<file path="src/rtl/uart_rx_ctrl.sv">
// uart_rx_ctrl: oversampling UART receiver framing start/data/parity/stop with parity and framing error flags
module uart_rx_ctrl #(
  parameter int SIZE       = 8,
  parameter int OVERSAMPLE = 16,
  parameter int PARITY     = 0,
  parameter int STOP_BITS  = 1
) (
  input  logic            CLK,
  input  logic            RST,
  input  logic            RXC,
  input  logic            RXD,
  output logic            RXEN,
  output logic            RXRDY,
  output logic [SIZE-1:0] DATA,
  output logic            PERR,
  output logic            FERR
);
  localparam int TW = $clog2(OVERSAMPLE);
  localparam int BW = $clog2(SIZE);
  typedef enum logic [2:0] {S_IDLE, S_START, S_DATA, S_PAR, S_STOP, S_BRK} state_t;
  state_t          state_q, state_d;
  logic [1:0]      sync_q;
  logic            rxd_s;
  logic [TW-1:0]   tick_q, tick_d;
  logic [BW-1:0]   bit_q, bit_d;
  logic [SIZE-1:0] shift_q, shift_d, data_q, data_d;
  logic            perr_int_q, perr_int_d, ferr_int_q, ferr_int_d;
  logic            rxen_q, rxen_d, rxrdy_q, rxrdy_d, perr_q, perr_d, ferr_q, ferr_d;
  logic            last, half, stop_bad;
  assign rxd_s    = sync_q[1];
  assign last     = tick_q == TW'(OVERSAMPLE - 1);
  assign half     = tick_q == TW'(OVERSAMPLE / 2 - 1);
  assign stop_bad = ferr_int_q | ~rxd_s;
  // next-state: every decision waits for an RXC tick, so gaps in RXC freeze the receiver
  always_comb begin
    state_d    = state_q;
    tick_d     = tick_q;
    bit_d      = bit_q;
    shift_d    = shift_q;
    perr_int_d = perr_int_q;
    ferr_int_d = ferr_int_q;
    rxrdy_d    = 1'b0;
    data_d     = data_q;
    perr_d     = perr_q;
    ferr_d     = ferr_q;
    if (RXC) begin
      tick_d = last ? '0 : tick_q + 1'b1;
      case (state_q)
        S_IDLE: begin
          tick_d     = '0;
          bit_d      = '0;
          perr_int_d = 1'b0;
          ferr_int_d = 1'b0;
          state_d    = rxd_s ? S_IDLE : S_START;
        end
        S_START: if (half) begin
          tick_d  = '0;
          state_d = rxd_s ? S_IDLE : S_DATA;
        end
        S_DATA: if (last) begin
          shift_d = {rxd_s, shift_q[SIZE-1:1]};
          bit_d   = (bit_q == BW'(SIZE - 1)) ? '0 : bit_q + 1'b1;
          state_d = (bit_q != BW'(SIZE - 1)) ? S_DATA : (PARITY != 0) ? S_PAR : S_STOP;
        end
        S_PAR: if (last) begin
          perr_int_d = ^shift_q ^ rxd_s ^ (PARITY == 1);
          state_d    = S_STOP;
        end
        S_STOP: if (last) begin
          ferr_int_d = stop_bad;
          bit_d      = bit_q + 1'b1;
          if (bit_q == BW'(STOP_BITS - 1)) begin
            rxrdy_d = 1'b1;
            data_d  = shift_q;
            perr_d  = (PARITY != 0) && perr_int_q;
            ferr_d  = stop_bad;
            bit_d   = '0;
            state_d = stop_bad ? S_BRK : S_IDLE;
          end
        end
        S_BRK: state_d = rxd_s ? S_IDLE : S_BRK;
        default: state_d = S_IDLE;
      endcase
    end
    rxen_d = state_d inside {S_START, S_DATA, S_PAR, S_STOP};
  end
  // state, synchroniser and registered outputs; reset aborts any frame in flight
  always_ff @(posedge CLK) begin
    if (RST) begin
      sync_q     <= 2'b11;
      state_q    <= S_IDLE;
      tick_q     <= '0;
      bit_q      <= '0;
      shift_q    <= '0;
      perr_int_q <= 1'b0;
      ferr_int_q <= 1'b0;
      rxen_q     <= 1'b0;
      rxrdy_q    <= 1'b0;
      data_q     <= '0;
      perr_q     <= 1'b0;
      ferr_q     <= 1'b0;
    end else begin
      sync_q     <= {sync_q[0], RXD};
      state_q    <= state_d;
      tick_q     <= tick_d;
      bit_q      <= bit_d;
      shift_q    <= shift_d;
      perr_int_q <= perr_int_d;
      ferr_int_q <= ferr_int_d;
      rxen_q     <= rxen_d;
      rxrdy_q    <= rxrdy_d;
      data_q     <= data_d;
      perr_q     <= perr_d;
      ferr_q     <= ferr_d;
    end
  end
  assign RXEN  = rxen_q;
  assign RXRDY = rxrdy_q;
  assign DATA  = data_q;
  assign PERR  = perr_q;
  assign FERR  = ferr_q;
endmodule

</file>
<file path="config.mk">
export PLATFORM = asap7
export DESIGN_NAME = uart_rx_ctrl
export DESIGN_NICKNAME = d
export VERILOG_FILES = /design/src/rtl/uart_rx_ctrl.sv
export SDC_FILE = /design/constraint.sdc
export NUM_CORES = 1
export LEC_CHECK = 0
export BUFFER_PORTS_ARGS = -buffer_cell BUFx3_ASAP7_75t_R
export CAP_MARGIN = 20
export CORE_AREA = 1 1 7.7 7.9
export CORNER = TC
export CTS_CLUSTER_SIZE = 28
export DETAILED_ROUTE_END_ITERATION = 10
export DIE_AREA = 0 0 8.7 8.9
export PLACE_DENSITY = 0.74
export SLEW_MARGIN = 0
export SYNTH_ARGS = -nofsm -noshare
export SYNTH_HDL_FRONTEND = slang
export SYNTH_SLANG_ARGS = --single-unit
</file>
<file path="constraint.sdc">
# times in ps, capacitances in fF
create_clock -name CLK -period 295 [get_ports CLK]
set_input_delay 59 -clock CLK [delete_from_list [all_inputs] [get_ports CLK]]
set_output_delay 59 -clock CLK [all_outputs]
set_load 0.5 [all_outputs]
</file>
# Word-level counts from Yosys, hierarchy flattened
# Index checks and enable logic that the tools add are counted.
# totals
output_inout_bits	12
in_bits	4
elab_cells	65
reg_bits	32
# classes
add_sub_neg	2
bitwise	5
mux	23
reduce_logical	10
n_eq_ne	15
# ops
operator	count
two-way mux 3 bit	13
one-hot mux 3 bit (6 select lines)	1
== test 3 x 2 -> 1 bit (second input constant)	4
== test 3 bit (second input constant)	4
one-hot mux 3 bit (3 select lines)	1
two-way mux 4 bit	2
one-hot mux 4 bit (2 select lines)	1
AND reduction 4 bit	2
== test 3 x 1 -> 1 bit (second input constant)	2
logical NOT 3 bit	2
AND reduction 3 bit	2
adder 4 x 1 -> 4 bit (second input constant)	1
== test 4 x 3 -> 1 bit (second input constant)	1
== test 4 bit (second input constant)	1
!= test 2 bit (second input constant)	2
inverter 1 bit	4
nonzero test 4 bit	1
OR reduction 4 bit	1
adder 3 x 1 -> 3 bit (second input constant)	1
two-way mux 1 bit	3
!= test 3 bit (second input constant)	1
nonzero test 3 bit	1
two-way mux 2 bit	1
one-hot mux 1 bit (2 select lines)	1
other kinds (2)	2

# Depth between registers and ports, before layout
# Gate-level depths: netlist (run 1).
# logic_depth
word_depth	9
ltp_mapped	7
ltp_nobuf	6

# Least setup slack after synthesis (run 1)
# Ideal clock, no wire load.
# synth_timing
path_kind	reg2reg
from	reg tick_q[0]
to	reg rxen_q (netlist: RXEN)
setup_slack_ps	7.1
t_arrival_ps	267.7
path_buffers	0
setup_time_ps	20.2
path_stages_with_launch	7
t_required_ps	274.8
period_less_slack_ps	287.9
path_cell_list	DFFHQNx1 -> OR4x1 -> OR5x1 -> AO21x1 -> OA211x2 -> NAND3x1 -> AND3x2
# synth_via
elab_chain_len	6
word_cells_on_any_way	13
cone_classes	eq/ne: 6; mux: 6; reduce/logical: 1
# synth_rtl
item	line	text
start, declared	24	logic [TW-1:0] tick_q, tick_d;
start signal, assigned	105	tick_q <= tick_d;
== test 4 bit or == test 4 x 3 -> 1 bit (tied branches)	31, 32	
two-way mux 3 bit (on tied branches)	--	
one-hot mux 3 bit (6 select lines) *	48	case (state_q)
two-way mux 3 bit *	46	if (RXC) begin
== test 3 x 1 -> 1 bit, or another cell as far along	85	rxen_d = state_d inside {S_START, S_DATA, S_PAR, S_STOP};
nonzero test 4 bit *	85	
end signal, assigned	110	rxen_q <= rxen_d;
end, declared	28	logic rxen_q, rxen_d, rxrdy_q, rxrdy_d, perr_q, perr_d, ferr_q, ferr_d;
# Every way passes the cells marked *; elsewhere a longest branch is shown, timed or not.
# A chain may end at the register's enable or synchronous reset.

# Worst setup path in the final report (run 1)
# Ends and elaborated chain as after synthesis.

==> results of run 1 <==
-- state kept, by name (all words and copies together), names as in the netlist --
name	flops
RXEN	1
shift_q	8
bit_q	3
state_q	3
FERR	1
DATA	8
RXRDY	1
sync_q	2
tick_q	4
ferr_int_q	1
-- what timing repair did --
action | CTS | global route
resized for setup | 0 | 0
setup buffers | 0 | 1
endpoints found under the setup margin | 0 | 1
-- cells in the final DEF (no fill, tap or decap) --
master / count
AND2x2_ASAP7_75t_R: 9
AND3x1_ASAP7_75t_R: 4
AND3x2_ASAP7_75t_R: 1
AND4x1_ASAP7_75t_R: 3
AND5x1_ASAP7_75t_R: 2
AO21x1_ASAP7_75t_R: 7
AO32x1_ASAP7_75t_R: 1
AOI21x1_ASAP7_75t_R: 1
BUFx10_ASAP7_75t_R: 1
BUFx2_ASAP7_75t_R: 6
BUFx3_ASAP7_75t_R: 26
DFFHQNx1_ASAP7_75t_R: 32
INVx1_ASAP7_75t_R: 27
INVx3_ASAP7_75t_R: 1
MAJx2_ASAP7_75t_R: 1
NAND2x1_ASAP7_75t_R: 23
NAND3x1_ASAP7_75t_R: 3
NOR2x1_ASAP7_75t_R: 5
NOR3x1_ASAP7_75t_R: 1
OA211x2_ASAP7_75t_R: 23
OA21x2_ASAP7_75t_R: 7
OAI21x1_ASAP7_75t_R: 4
OAI22x1_ASAP7_75t_R: 1
OR2x2_ASAP7_75t_R: 2
OR3x1_ASAP7_75t_R: 5
OR4x1_ASAP7_75t_R: 1
OR5x1_ASAP7_75t_R: 1
TIELOx1_ASAP7_75t_R: 1
XNOR2x2_ASAP7_75t_R: 2
XOR2x2_ASAP7_75t_R: 1
-- where the power goes --
part           leakage [nW]  switching [mW]  total, mW  internal (mW)
Combinational          18.0          0.0116     0.0233         0.0117
Sequential             7.03         0.00242      0.133          0.130
Clock                 0.793          0.0440     0.0800         0.0360
-- worst paths after layout --
| check | startpoint | endpoint | slack (ps) |
|---|---|---|---|
| worst max-delay path | tick_q[0]$_SDFFE_PP0P_ | RXEN$_SDFF_PP0_ | 9 |
| worst min-delay path | RST | state_q[0]$_SDFF_PP0_ | 20 |
| worst max register to register | tick_q[0]$_SDFFE_PP0P_ | RXEN$_SDFF_PP0_ | 9 |
| worst min register to register | sync_q[0]$_SDFF_PP1_ | sync_q[1]$_SDFF_PP1_ | 46 |
-- logic make-up (layout without fill, tap and decap cells) --
group,after synthesis,in the layout,synth area share (%)
buffers and inverters,37,61,8.51
xor gates and xnor gates,3,3,2.14
and+or+nand+nor,60,60,25.4
adders and majority gates,1,1,0.584
other,1,1,0.195
DFF,32,32,41.6
AOI/OAI and AO/OA,44,44,21.6
-- final cells by class --
type | count | area, µm² | area share [%]
multi-input combinational | 108 | 11.2 | 42.7
sequential | 32 | 9.33 | 35.7
timing repair buffer | 26 | 2.27 | 8.69
tap | 50 | 1.46 | 5.57
inverter | 27 | 1.18 | 4.51
clock buffer | 7 | 0.642 | 2.45
clock inverter | 1 | 0.0729 | 0.279
tie | 1 | 0.0437 | 0.167
-- routing by layer --
metal	up-vias	part of all wire (%)
M3	73	53
M5	0	1.3
M2	823	37
M4	11	9.2
M6	0	0
M7	-	0
M1	642	-
==> flow_summary.rst, run 1 <==
.. list-table::
   :header-rows: 1

   * - Metric
     - Value
   * - Clock insertion delay at the later pin of the skew report
     - 52 ps
   * - Final Util
     - 58.4%
   * - Post-Syn Area
     - 22.5 µm²
   * - Kind of start point of the critical path
     - register
   * - Root buf cell
     - BUFx2_ASAP7_75t_R
   * - M3 layer wire length in the routed design
     - 195 µm
   * - Antenna diode count
     - 0
   * - Unique masters post-synth
     - 27
   * - Clock transition at the registers of the reported paths
     - 31 ps
   * - Number of nets in the layout
     - 205
   * - HPWL after detailed placement
     - 278 µm
   * - Y dimension of the die
     - 8.90 µm
   * - Remaining max-slew budget at the tightest pin
     - 56.9%
   * - HP Class
     - primary input to register
   * - Biggest area consumer among synthesized cells
     - DFFHQNx1_ASAP7_75t_R
   * - Die area
     - 77.4 µm²
   * - Sequential fraction of the synthesis area
     - 41.6%
   * - Share of the synthesized area in the top cell type
     - 41.6%
   * - Total I/O pin count
     - 16
   * - Leading register cell type out of synthesis
     - DFFHQNx1_ASAP7_75t_R
   * - CP max FO
     - 3
   * - Pin count of the biggest net entering global routing
     - 25
   * - Slew at the pin closest to its max-slew limit
     - 138 ps
   * - GR Layer Usage M4
     - 2.91%
   * - CTS tree
     - built
   * - Number of buffer and inverter instances along the worst setup path
     - 0
   * - Cell depth of the worst hold path
     - 2
   * - Worst hold slack
     - 20.5 ps
   * - Starting density of the core
     - 50.1%
   * - Least setup slack across all paths after layout
     - 8.56 ps
   * - Fill cell count
     - 220
   * - Worst clock skew
     - 5.55 ps
   * - Setup WS pre-CTS
     - 8.43 ps
   * - Most numerous cell types in the synthesized netlist
     - DFFHQNx1_ASAP7_75t_R (32), INVx1_ASAP7_75t_R (27), NAND2x1_ASAP7_75t_R (23), OA211x2_ASAP7_75t_R (23), BUFx2_ASAP7_75t_R (10)
   * - Areal power density over the cells
     - 9010 nW/µm²
   * - Reported leakage power
     - 25.8 nW
   * - RSZ-0062 raised after global routing
     - false
   * - Largest voltage drop on the vdd net
     - 1.87 mV
   * - P&R area growth vs syn
     - 16.6%
   * - Top area cells in the synthesized netlist
     - DFFHQNx1_ASAP7_75t_R (42%), OA211x2_ASAP7_75t_R (12%), NAND2x1_ASAP7_75t_R (9.0%)
   * - Warnings from Yosys
     - 1
   * - Timing-limited maximum frequency
     - 3.49 GHz
   * - Total cell area at the placement stage
     - 25.4 µm²
   * - Vias in the first global route
     - 1465
   * - Worst EP arrival
     - 326 ps
   * - Final critical-path share of the clock period
     - 97.1%
   * - Vias
     - 1549
   * - RePlAce Congestion
     - 0.503
   * - Number of design rule violations left after detail routing
     - 0
   * - Average wire per standard cell
     - 1.47 µm
   * - M2 track demand over resource
     - 13.3%
   * - M2 Routed Length
     - 136 µm
   * - Floorplan Core Area
     - 44.8 µm²
   * - Leftover overflow at the end of global routing
     - 0
   * - Final Slew Violations
     - 0
   * - Max incr delay on CP
     - 63 ps
   * - Routed wire length
     - 371 µm
   * - Final Total Pwr
     - 0.236 mW
   * - Port Buffers
     - 14
   * - Post-Layout Inst Area
     - 26.2 µm²
   * - Antenna Nets Post-Route
     - 0
   * - Type of the worst setup path
     - register to register
   * - Outcome
     - complete, no violations
   * - Number of core rows
     - 25
   * - Number of H-tree levels
     - 2
   * - DIE WIDTH
     - 8.70 µm
   * - Post-placement cell count
     - 243
   * - Endpoint class of the critical path
     - register
   * - Avg Synthesized Cell Area
     - 0.126 µm²
   * - CTS Hold Buffers Added
     - 0
   * - Worst-path cell with the longest stage delay
     - DFFHQNx1_ASAP7_75t_R
   * - Routing layer with the top usage in global route
     - M2
   * - Final-layout setup total negative slack
     - 0 ps
   * - M3 usage
     - 13.2%
   * - Top cell family by delay on the critical path
     - simple AND/OR/NAND/NOR gates
   * - M4 wire length
     - 34 µm
   * - Deepest clock path buffer count
     - 2
   * - Required time of the critical path
     - 334 ps
   * - Register bit count reported by yosys
     - 32
   * - Final count of hold timing violations
     - 0
   * - Cell Chain, Critical Path
     - OR4x1 > OR5x1 > AO21x1 > OA211x2 > NAND3x1 > AND3x2
   * - Minimum clock period
     - 286 ps
   * - Share of synthesized flip-flops with an asynchronous set or reset
     - 0%
   * - Number of stages on the worst setup path
     - 6
   * - Number of clock sinks seen by CTS
     - 32
   * - Filler-free cell count of the finished design
     - 252
   * - Number of cells traversed by the worst register-to-register path
     - 6
   * - 1st-pass router iterations
     - 3
   * - Global-route wire length before repair
     - 634 µm
   * - Post-synth net total
     - 182
   * - Gate count after technology mapping
     - 178
   * - Overall global routing resource usage
     - 6.38%
   * - Final setup vio count
     - 0
   * - Initial DRC count
     - 56
   * - Leading cell type by number of instances after synthesis
     - DFFHQNx1_ASAP7_75t_R
   * - Via-per-instance ratio
     - 6.15
   * - Cts bufs inserted
     - 5
   * - Share of cells above drive strength 1
     - 39.6%
   * - Count of max-cap constraint violations
     - 0
Note: power is estimated with default switching activity, not from simulation.
==> run 2: changes to the inputs <==
--- a/config.mk
+++ b/config.mk
@@ -5,14 +5,15 @@
 export SDC_FILE = /design/constraint.sdc
 export NUM_CORES = 1
 export LEC_CHECK = 0
+export ABC_AREA = 1
 export BUFFER_PORTS_ARGS = -buffer_cell BUFx3_ASAP7_75t_R
 export CAP_MARGIN = 20
-export CORE_AREA = 1 1 7.7 7.9
+export CORE_AREA = 1 1 8 8.2
 export CORNER = TC
 export CTS_CLUSTER_SIZE = 28
 export DETAILED_ROUTE_END_ITERATION = 10
-export DIE_AREA = 0 0 8.7 8.9
-export PLACE_DENSITY = 0.74
+export DIE_AREA = 0 0 9 9.2
+export PLACE_DENSITY = 0.77
 export SLEW_MARGIN = 0
 export SYNTH_ARGS = -nofsm -noshare
 export SYNTH_HDL_FRONTEND = slang
==> constraint.sdc (replaced) <==
# times in ps, capacitances in fF
create_clock -name CLK -period 230 [get_ports CLK]
set_input_delay 46 -clock CLK [delete_from_list [all_inputs] [get_ports CLK]]
set_output_delay 46 -clock CLK [all_outputs]
set_load 0.5 [all_outputs]
==> run 2 against run 1 <==
Effect of this change:
- the flow now finishes with violations (setup timing)
- wire length up 14%
- sequential cell count unchanged
- setup slack worse by 26 ps
- sequential power up 29%
- first-iteration DRC count down 80%
- total power up 41%
- global-route usage up 0.71 points
- cell count up 26%
- synthesized cell count up 17%
- critical path type unchanged
- largest cell class unchanged
- largest power group unchanged
==> flow_summary.rst, run 2 <==
.. list-table::
   :header-rows: 1

   * - Metric
     - Value
   * - Outcome
     - finished, violations left (was complete, no violations)
   * - Violated checks
     - setup timing
   * - Required time of the critical path
     - 270 ps (was 334 ps)
   * - Number of cells traversed by the worst register-to-register path
     - 7 (was 6)
   * - Share of cells above drive strength 1
     - 48.7% (was 39.6%)
   * - M2 Routed Length
     - 171 µm (was 136 µm)
   * - Cts bufs inserted
     - 5 (unchanged)
   * - Avg Synthesized Cell Area
     - 0.123 µm² (was 0.126 µm²)
   * - Root buf cell
     - BUFx2_ASAP7_75t_R (unchanged)
   * - Antenna diode count
     - 0 (unchanged)
   * - Number of core rows
     - 26 (was 25)
   * - Top area cells in the synthesized netlist
     - DFFHQNx1_ASAP7_75t_R (36%), NAND2x1_ASAP7_75t_R (8.5%), INVx1_ASAP7_75t_R (6.1%) (was DFFHQNx1_ASAP7_75t_R (42%), OA211x2_ASAP7_75t_R (12%), NAND2x1_ASAP7_75t_R (9.0%))
   * - HP Class
     - primary input to register (unchanged)
   * - Cell depth of the worst hold path
     - 2 (unchanged)
   * - Final Util
     - 68.5% (was 58.4%)
   * - Gate count after technology mapping
     - 208 (was 178)
   * - Timing-limited maximum frequency
     - 4.05 GHz (was 3.49 GHz)
   * - Worst clock skew
     - 4.39 ps (was 5.55 ps)
   * - Count of max-cap constraint violations
     - 0 (unchanged)
   * - Share of synthesized flip-flops with an asynchronous set or reset
     - 0% (unchanged)
   * - Most numerous cell types in the synthesized netlist
     - INVx1_ASAP7_75t_R (36), DFFHQNx1_ASAP7_75t_R (32), NAND2x1_ASAP7_75t_R (25) (was DFFHQNx1_ASAP7_75t_R (32), INVx1_ASAP7_75t_R (27), NAND2x1_ASAP7_75t_R (23), OA211x2_ASAP7_75t_R (23), BUFx2_ASAP7_75t_R (10))
   * - Commonest non-fill, non-tap cell in the layout
     - BUFx3_ASAP7_75t_R (was DFFHQNx1_ASAP7_75t_R)
   * - Floorplan Core Area
     - 48.9 µm² (was 44.8 µm²)
   * - Final Slew Violations
     - 0 (unchanged)
   * - Largest voltage drop on the vdd net
     - 2.87 mV (was 1.87 mV)
   * - DIE WIDTH
     - 9 µm (was 8.70 µm)
   * - Leading cell type by number of instances after synthesis
     - INVx1_ASAP7_75t_R (was DFFHQNx1_ASAP7_75t_R)
   * - M4 wire length
     - 40 µm (was 34 µm)
   * - Number of nets in the layout
     - 268 (was 205)
   * - Average wire per standard cell
     - 1.33 µm (was 1.47 µm)
   * - Total cell area at the placement stage
     - 31.1 µm² (was 25.4 µm²)
   * - Overall global routing resource usage
     - 7.09% (was 6.38%)
   * - Antenna Nets Post-Route
     - 0 (unchanged)
   * - Remaining max-slew budget at the tightest pin
     - 60.9% (was 56.9%)
   * - Leading register cell type out of synthesis
     - DFFHQNx1_ASAP7_75t_R (unchanged)
   * - Fill cell count
     - 243 (was 220)
   * - 1st-pass router iterations
     - 2 (was 3)
   * - RSZ-0062 raised after global routing
     - true (was false)
   * - Number of clock sinks seen by CTS
     - 32 (unchanged)
   * - Least setup slack across all paths after layout
     - -17.2 ps (was 8.56 ps)
   * - Y dimension of the die
     - 9.20 µm (was 8.90 µm)
   * - Register bit count reported by yosys
     - 32 (unchanged)
   * - Final critical-path share of the clock period
     - 107% (was 97.1%)
   * - CTS tree
     - built (unchanged)
   * - Warnings from Yosys
     - 1 (unchanged)
   * - Commonest cells after routing, fill and taps aside
     - BUFx3_ASAP7_75t_R (50), INVx1_ASAP7_75t_R (32), DFFHQNx1_ASAP7_75t_R (29), NAND2x1_ASAP7_75t_R (23), OA21x2_ASAP7_75t_R (15) (was DFFHQNx1_ASAP7_75t_R (32), INVx1_ASAP7_75t_R (27), BUFx3_ASAP7_75t_R (26), NAND2x1_ASAP7_75t_R (23), OA211x2_ASAP7_75t_R (23))
   * - Final Total Pwr
     - 0.332 mW (was 0.236 mW)
   * - Biggest area consumer among synthesized cells
     - DFFHQNx1_ASAP7_75t_R (unchanged)
   * - Kind of start point of the critical path
     - register (unchanged)
   * - Clock transition at the registers of the reported paths
     - 31 ps (about the same)
   * - Leftover overflow at the end of global routing
     - 0 (unchanged)
   * - Share of the synthesized area in the top cell type
     - 36.4% (was 41.6%)
   * - Post-Layout Inst Area
     - 33.5 µm² (was 26.2 µm²)
   * - Register-to-register path setup slack
     - -17 ps (was 9 ps)
   * - Vias
     - 1801 (was 1549)
   * - Final count of hold timing violations
     - 0 (unchanged)
   * - Vias in the first global route
     - 1760 (was 1465)
   * - Deepest clock path buffer count
     - 2 (unchanged)
   * - Die area
     - 82.8 µm² (was 77.4 µm²)
   * - Setup WS pre-CTS
     - -20.4 ps (was 8.43 ps)
   * - Endpoint class of the critical path
     - register (unchanged)
   * - Total I/O pin count
     - 16 (unchanged)
   * - HPWL after detailed placement
     - 309 µm (was 278 µm)
   * - Final setup vio count
     - 24 (was 0)
   * - Areal power density over the cells
     - 9910 nW/µm² (was 9010 nW/µm²)
   * - Global-route wire length before repair
     - 753 µm (was 634 µm)
   * - Initial DRC count
     - 11 (was 56)
   * - Worst EP arrival
     - 288 ps (was 326 ps)
   * - Starting density of the core
     - 52.5% (was 50.1%)
   * - Sequential fraction of the synthesis area
     - 36.4% (was 41.6%)
   * - P&R area growth vs syn
     - 30.6% (was 16.6%)
   * - Slew at the pin closest to its max-slew limit
     - 125 ps (was 138 ps)
   * - Port Buffers
     - 14 (unchanged)
   * - Unique masters post-synth
     - 34 (was 27)
   * - Post-Syn Area
     - 25.7 µm² (was 22.5 µm²)
   * - Reported leakage power
     - 35.9 nW (was 25.8 nW)
   * - Number of design rule violations left after detail routing
     - 0 (unchanged)
   * - Via-per-instance ratio
     - 5.68 (was 6.15)
   * - Number of H-tree levels
     - 2 (unchanged)
   * - Pin count of the biggest net entering global routing
     - 20 (was 25)
   * - M3 layer wire length in the routed design
     - 199 µm (was 195 µm)
   * - Minimum clock period
     - 247 ps (was 286 ps)
   * - Type of the worst setup path
     - register to register (unchanged)
   * - Post-synth net total
     - 212 (was 182)
   * - Clock insertion delay at the later pin of the skew report
     - 52 ps (about the same)
   * - RePlAce Congestion
     - 0.499 (was 0.503)
   * - CP max FO
     - 16 (was 3)
   * - Routed wire length
     - 423 µm (was 371 µm)
==> run 2: cell type report <==
cell class / count / area, µm² / share of cell area (%)
Inverter: 41 / 2.01 / 6.01
Clock inverter: 1 / 0.0729 / 0.218
Tap cell: 52 / 1.52 / 4.53
Sequential cell: 32 / 9.37 / 28.0
Clock buffer: 7 / 0.642 / 1.91
Timing Repair Buffer: 58 / 5.54 / 16.5
Multi-Input combinational cell: 125 / 14.3 / 42.7
Tie cell: 1 / 0.0437 / 0.131
==> run 2: path summary, 6_finish.rpt <==
path	start	to
hold / removal	RXD	sync_q[0]$_SDFF_PP1_
setup reg to reg	state_q[1]$_SDFF_PP0_	shift_q[2]$_SDFFE_PP0P_
setup / recovery	state_q[1]$_SDFF_PP0_	shift_q[2]$_SDFFE_PP0P_
hold reg to reg	sync_q[0]$_SDFF_PP1_	sync_q[1]$_SDFF_PP1_
==> run 2: routing by layer <==
metal  share of wire (%)  GRT usage (%)  vias up
M7                     0              0        -
M1                     -              -      762
M3                    47           13.1       73
M6                     0              0        0
M5                   2.8           2.69        0
M4                   9.5           2.24       16
M2                    40           16.8      950
==> run 2: cells by family (layout without fill, tap and decap cells) <==
kind of cell	after synthesis	after routing	share of synthesized area [%]
AO/OA/AOI/OAI	54	54	23.2
flip-flops	32	32	36.4
AND/OR/NAND/NOR	69	69	27.4
XOR/XNOR	2	2	1.25
buffers and inverters	50	107	11.6
other	1	1	0.170
==> run 2: critical path, cell delays in order, from the launching register on <==
cell                  delay (ps)
DFFHQNx2_ASAP7_75t_R          83
INVx3_ASAP7_75t_R             17
AND3x4_ASAP7_75t_R            29
INVx2_ASAP7_75t_R              6
OR3x1_ASAP7_75t_R             29
BUFx6f_ASAP7_75t_R            27
NAND2x1_ASAP7_75t_R           13
OA211x2_ASAP7_75t_R           27
==> run 2: report_power, final <==
group | switching [mW] | internal, mW | leakage (nW)
Combinational | 0.0302 | 0.0268 | 27.9
Clock | 0.0580 | 0.0462 | 0.793
Sequential | 0.00296 | 0.168 | 7.20
==> run 2: timing repair <==
action	in CTS	in global routing
endpoints found under the setup margin	24	26
setup buffers	7	2
hold buffers	0	0
pin swaps	11	5
gates resized for setup	11	4
==> run 2: stage by stage <==
step / TNS [ps] / hold WS, ps / instances
6_report: -223 / 9.94 / 317
5_1_grt: -400 / 5.23 / 317
4_1_cts: -208 / 8.82 / 315
3_5_place_dp: -275 / 46.8 / 300
3_3_place_gp: -270 / 46.2 / 300
2_1_floorplan: -212 / 45.7 / 208
==> run 3: changes to the inputs <==
--- a/config.mk
+++ b/config.mk
@@ -14,6 +14,7 @@
 export DETAILED_ROUTE_END_ITERATION = 10
 export DIE_AREA = 0 0 9 9.2
 export PLACE_DENSITY = 0.77
+export SETUP_SLACK_MARGIN = 50.0
 export SLEW_MARGIN = 0
 export SYNTH_ARGS = -nofsm -noshare
 export SYNTH_HDL_FRONTEND = slang
==> run 3 against run 2 <==
Effect of this change:
- the flow still finishes with violations (setup timing)
- global-route usage grew 0.25 points
- cell count stayed put
- critical path depth unchanged
- count of clock-buffer cells in the layout unchanged
- total power is 12% higher
- register-to-register slack got worse by 4 ps
- fmax shrank 1.7%
- sequential power about the same
- sequential cell count unchanged
- critical path type unchanged
==> flow_summary.rst, run 3 (synthesized netlist as in run 2, its figures left out) <==
.. list-table::
   :header-rows: 1

   * - Metric
     - Value
   * - M4 wire length
     - 33 µm (was 40 µm)
   * - HP Class
     - primary input to register (unchanged)
   * - Final setup vio count
     - 23 (was 24)
   * - Reported leakage power
     - 36.5 nW (was 35.9 nW)
   * - DIE WIDTH
     - 9 µm (unchanged)
   * - Final Slew Violations
     - 0 (unchanged)
   * - Overall global routing resource usage
     - 7.34% (was 7.09%)
   * - Clock transition at the registers of the reported paths
     - 34 ps (was 31 ps)
   * - Leftover overflow at the end of global routing
     - 0 (unchanged)
   * - Initial DRC count
     - 34 (was 11)
   * - Share of cells above drive strength 1
     - 50.2% (was 48.7%)
   * - M2 Routed Length
     - 177 µm (was 171 µm)
   * - Average wire per standard cell
     - 1.46 µm (was 1.33 µm)
   * - Total cell area at the placement stage
     - 30.5 µm² (was 31.1 µm²)
   * - Commonest cells after routing, fill and taps aside
     - BUFx3_ASAP7_75t_R (50), DFFHQNx1_ASAP7_75t_R (30), INVx1_ASAP7_75t_R (29), NAND2x1_ASAP7_75t_R (19) (was BUFx3_ASAP7_75t_R (50), INVx1_ASAP7_75t_R (32), DFFHQNx1_ASAP7_75t_R (29), NAND2x1_ASAP7_75t_R (23), OA21x2_ASAP7_75t_R (15))
   * - Y dimension of the die
     - 9.20 µm (unchanged)
   * - Global-route wire length before repair
     - 772 µm (was 753 µm)
   * - Largest voltage drop on the vdd net
     - 3.62 mV (was 2.87 mV)
   * - Areal power density over the cells
     - 11000 nW/µm² (was 9910 nW/µm²)
   * - RePlAce Congestion
     - 0.526 (was 0.499)
   * - Number of H-tree levels
     - 2 (unchanged)
   * - Endpoint class of the critical path
     - register (unchanged)
   * - P&R area growth vs syn
     - 31.6% (was 30.6%)
   * - Switching share of power
     - 25.3% (was 27.5%)
   * - Post-Layout Inst Area
     - 33.8 µm² (was 33.5 µm²)
   * - RSZ-0062 raised after global routing
     - true (unchanged)
   * - CTS tree
     - built (unchanged)
   * - Routed wire length
     - 462 µm (was 423 µm)
   * - Die area
     - 82.8 µm² (unchanged)
   * - Timing-limited maximum frequency
     - 3.98 GHz (was 4.05 GHz)
   * - Switching power total
     - 0.0940 mW (was 0.0911 mW)
   * - Type of the worst setup path
     - register to register (unchanged)
   * - Floorplan Core Area
     - 48.9 µm² (unchanged)
   * - Fill cell count
     - 258 (was 243)
   * - Number of clock sinks seen by CTS
     - 32 (unchanged)
   * - Required time of the critical path
     - 271 ps (was 270 ps)
   * - Total I/O pin count
     - 16 (unchanged)
   * - CP max FO
     - 8 (was 16)
   * - Remaining max-slew budget at the tightest pin
     - 62.4% (was 60.9%)
   * - Deepest clock path buffer count
     - 2 (unchanged)
   * - Combinational fraction of design power
     - 14.8% (was 17.2%)
   * - Kind of start point of the critical path
     - register (unchanged)
   * - Final Total Pwr
     - 0.372 mW (was 0.332 mW)
   * - 1st-pass router iterations
     - 2 (unchanged)
   * - Outcome
     - finished, violations left (unchanged)
   * - Final Util
     - 69.1% (was 68.5%)
   * - Cts bufs inserted
     - 5 (unchanged)
   * - Worst EP arrival
     - 292 ps (was 288 ps)
   * - Slew at the pin closest to its max-slew limit
     - 120 ps (was 125 ps)
   * - Vias in the first global route
     - 1759 (was 1760)
   * - Count of max-cap constraint violations
     - 0 (unchanged)
   * - M3 layer wire length in the routed design
     - 239 µm (was 199 µm)
   * - Final count of hold timing violations
     - 0 (unchanged)
   * - Number of core rows
     - 26 (unchanged)
   * - Antenna Nets Post-Route
     - 0 (unchanged)
   * - Final critical-path share of the clock period
     - 109% (was 107%)
   * - Filler-free cell count of the finished design
     - 317 (unchanged)
   * - Minimum clock period
     - 251 ps (was 247 ps)
   * - Number of design rule violations left after detail routing
     - 0 (unchanged)
   * - HPWL after detailed placement
     - 325 µm (was 309 µm)
   * - Setup WS pre-CTS
     - -18.6 ps (was -20.4 ps)
   * - Antenna diode count
     - 0 (unchanged)
   * - Port Buffers
     - 14 (unchanged)
   * - Vias
     - 1838 (was 1801)
   * - Post-placement cell count
     - 296 (was 300)
   * - Violated checks
     - setup timing (unchanged)
   * - Clock insertion delay at the later pin of the skew report
     - 52 ps (about the same)
   * - Via-per-instance ratio
     - 5.80 (was 5.68)
   * - Pin count of the biggest net entering global routing
     - 20 (unchanged)
   * - Root buf cell
     - BUFx2_ASAP7_75t_R (unchanged)
   * - Clock network fraction of design power
     - 39.3% (was 31.4%)
   * - Starting density of the core
     - 52.5% (unchanged)
   * - Number of nets in the layout
     - 268 (unchanged)
   * - Least setup slack across all paths after layout
     - -21.4 ps (was -17.2 ps)
   * - Worst clock skew
     - 4.66 ps (was 4.39 ps)
   * - Internal portion of total power
     - 0.278 mW (was 0.241 mW)
   * - Commonest non-fill, non-tap cell in the layout
     - BUFx3_ASAP7_75t_R (unchanged)
   * - Register share of total power
     - 45.9% (was 51.4%)
run 3: worst max-delay path, stage by stage (launching register included):
cell	delay (ps)
DFFHQNx2_ASAP7_75t_R	81
INVx3_ASAP7_75t_R	18
AND3x4_ASAP7_75t_R	30
INVx2_ASAP7_75t_R	6
OR3x1_ASAP7_75t_R	34
BUFx6f_ASAP7_75t_R	28
NAND2x1_ASAP7_75t_R	13
OA211x2_ASAP7_75t_R	28
run 3: layout make-up:
type	instances	area, µm²	area share [%]
clock buffers	7	1.01	2.98
clock inverters	1	0.0729	0.216
inverters	41	2.07	6.13
multi-input cells	125	14.2	42.1
flip-flops and latches	32	9.36	27.7
well taps	52	1.52	4.49
tie cells	1	0.0437	0.130
repair buffers	58	5.47	16.2
run 3: power groups by stage:
stage | registers [mW] | logic (mW) | clock network (mW)
final | 0.171 | 0.0551 | 0.146
after global routing | 0.171 | 0.0577 | 0.152
after CTS | 0.171 | 0.0536 | 0.147
after detailed placement | 0.178 | 0.0479 | 0
after global placement | 0.178 | 0.0476 | 0
after floorplan | 0.178 | 0.0357 | 0
run 3: metal layers:
layer	global-route usage (%)	part of all wire [%]	up-vias
M7	0	0	-
M2	16.5	38	983
M5	2.34	2.6	0
M3	14.7	52	78
M1	-	-	763
M4	2.19	7.1	14
M6	0	0	0
run 3: per-stage QoR:
| stage | setup TNS (ps) | hold slack, ps |
|---|---|---|
| 3_3_place_gp | -280 | 47.5 |
| 2_1_floorplan | -212 | 45.7 |
| 5_1_grt | -402 | 7.18 |
| 4_1_cts | -184 | 8.20 |
| 6_report | -262 | 9.22 |
| 3_5_place_dp | -290 | 48.2 |
run 3: final timing paths:
kind                              start                      end  slack [ps]  depth (start not counted)
setup / recovery  state_q[1]$_SDFF_PP0_  shift_q[3]$_SDFFE_PP0P_         -21                          7
setup reg to reg  state_q[1]$_SDFF_PP0_  shift_q[3]$_SDFFE_PP0P_         -21                          7
hold reg to reg    sync_q[0]$_SDFF_PP1_     sync_q[1]$_SDFF_PP1_          47                          1
hold / removal                      RXD     sync_q[0]$_SDFF_PP1_           9                          2
run 3: repair_timing:
action                                  CTS  global route
gates resized for setup                  10            10
endpoints found under the hold margin     0             0
setup buffers                             8             4
hold buffers                              0             0
endpoints found under the setup margin   39            41
pin swaps                                19            17
gates cloned                              1             0
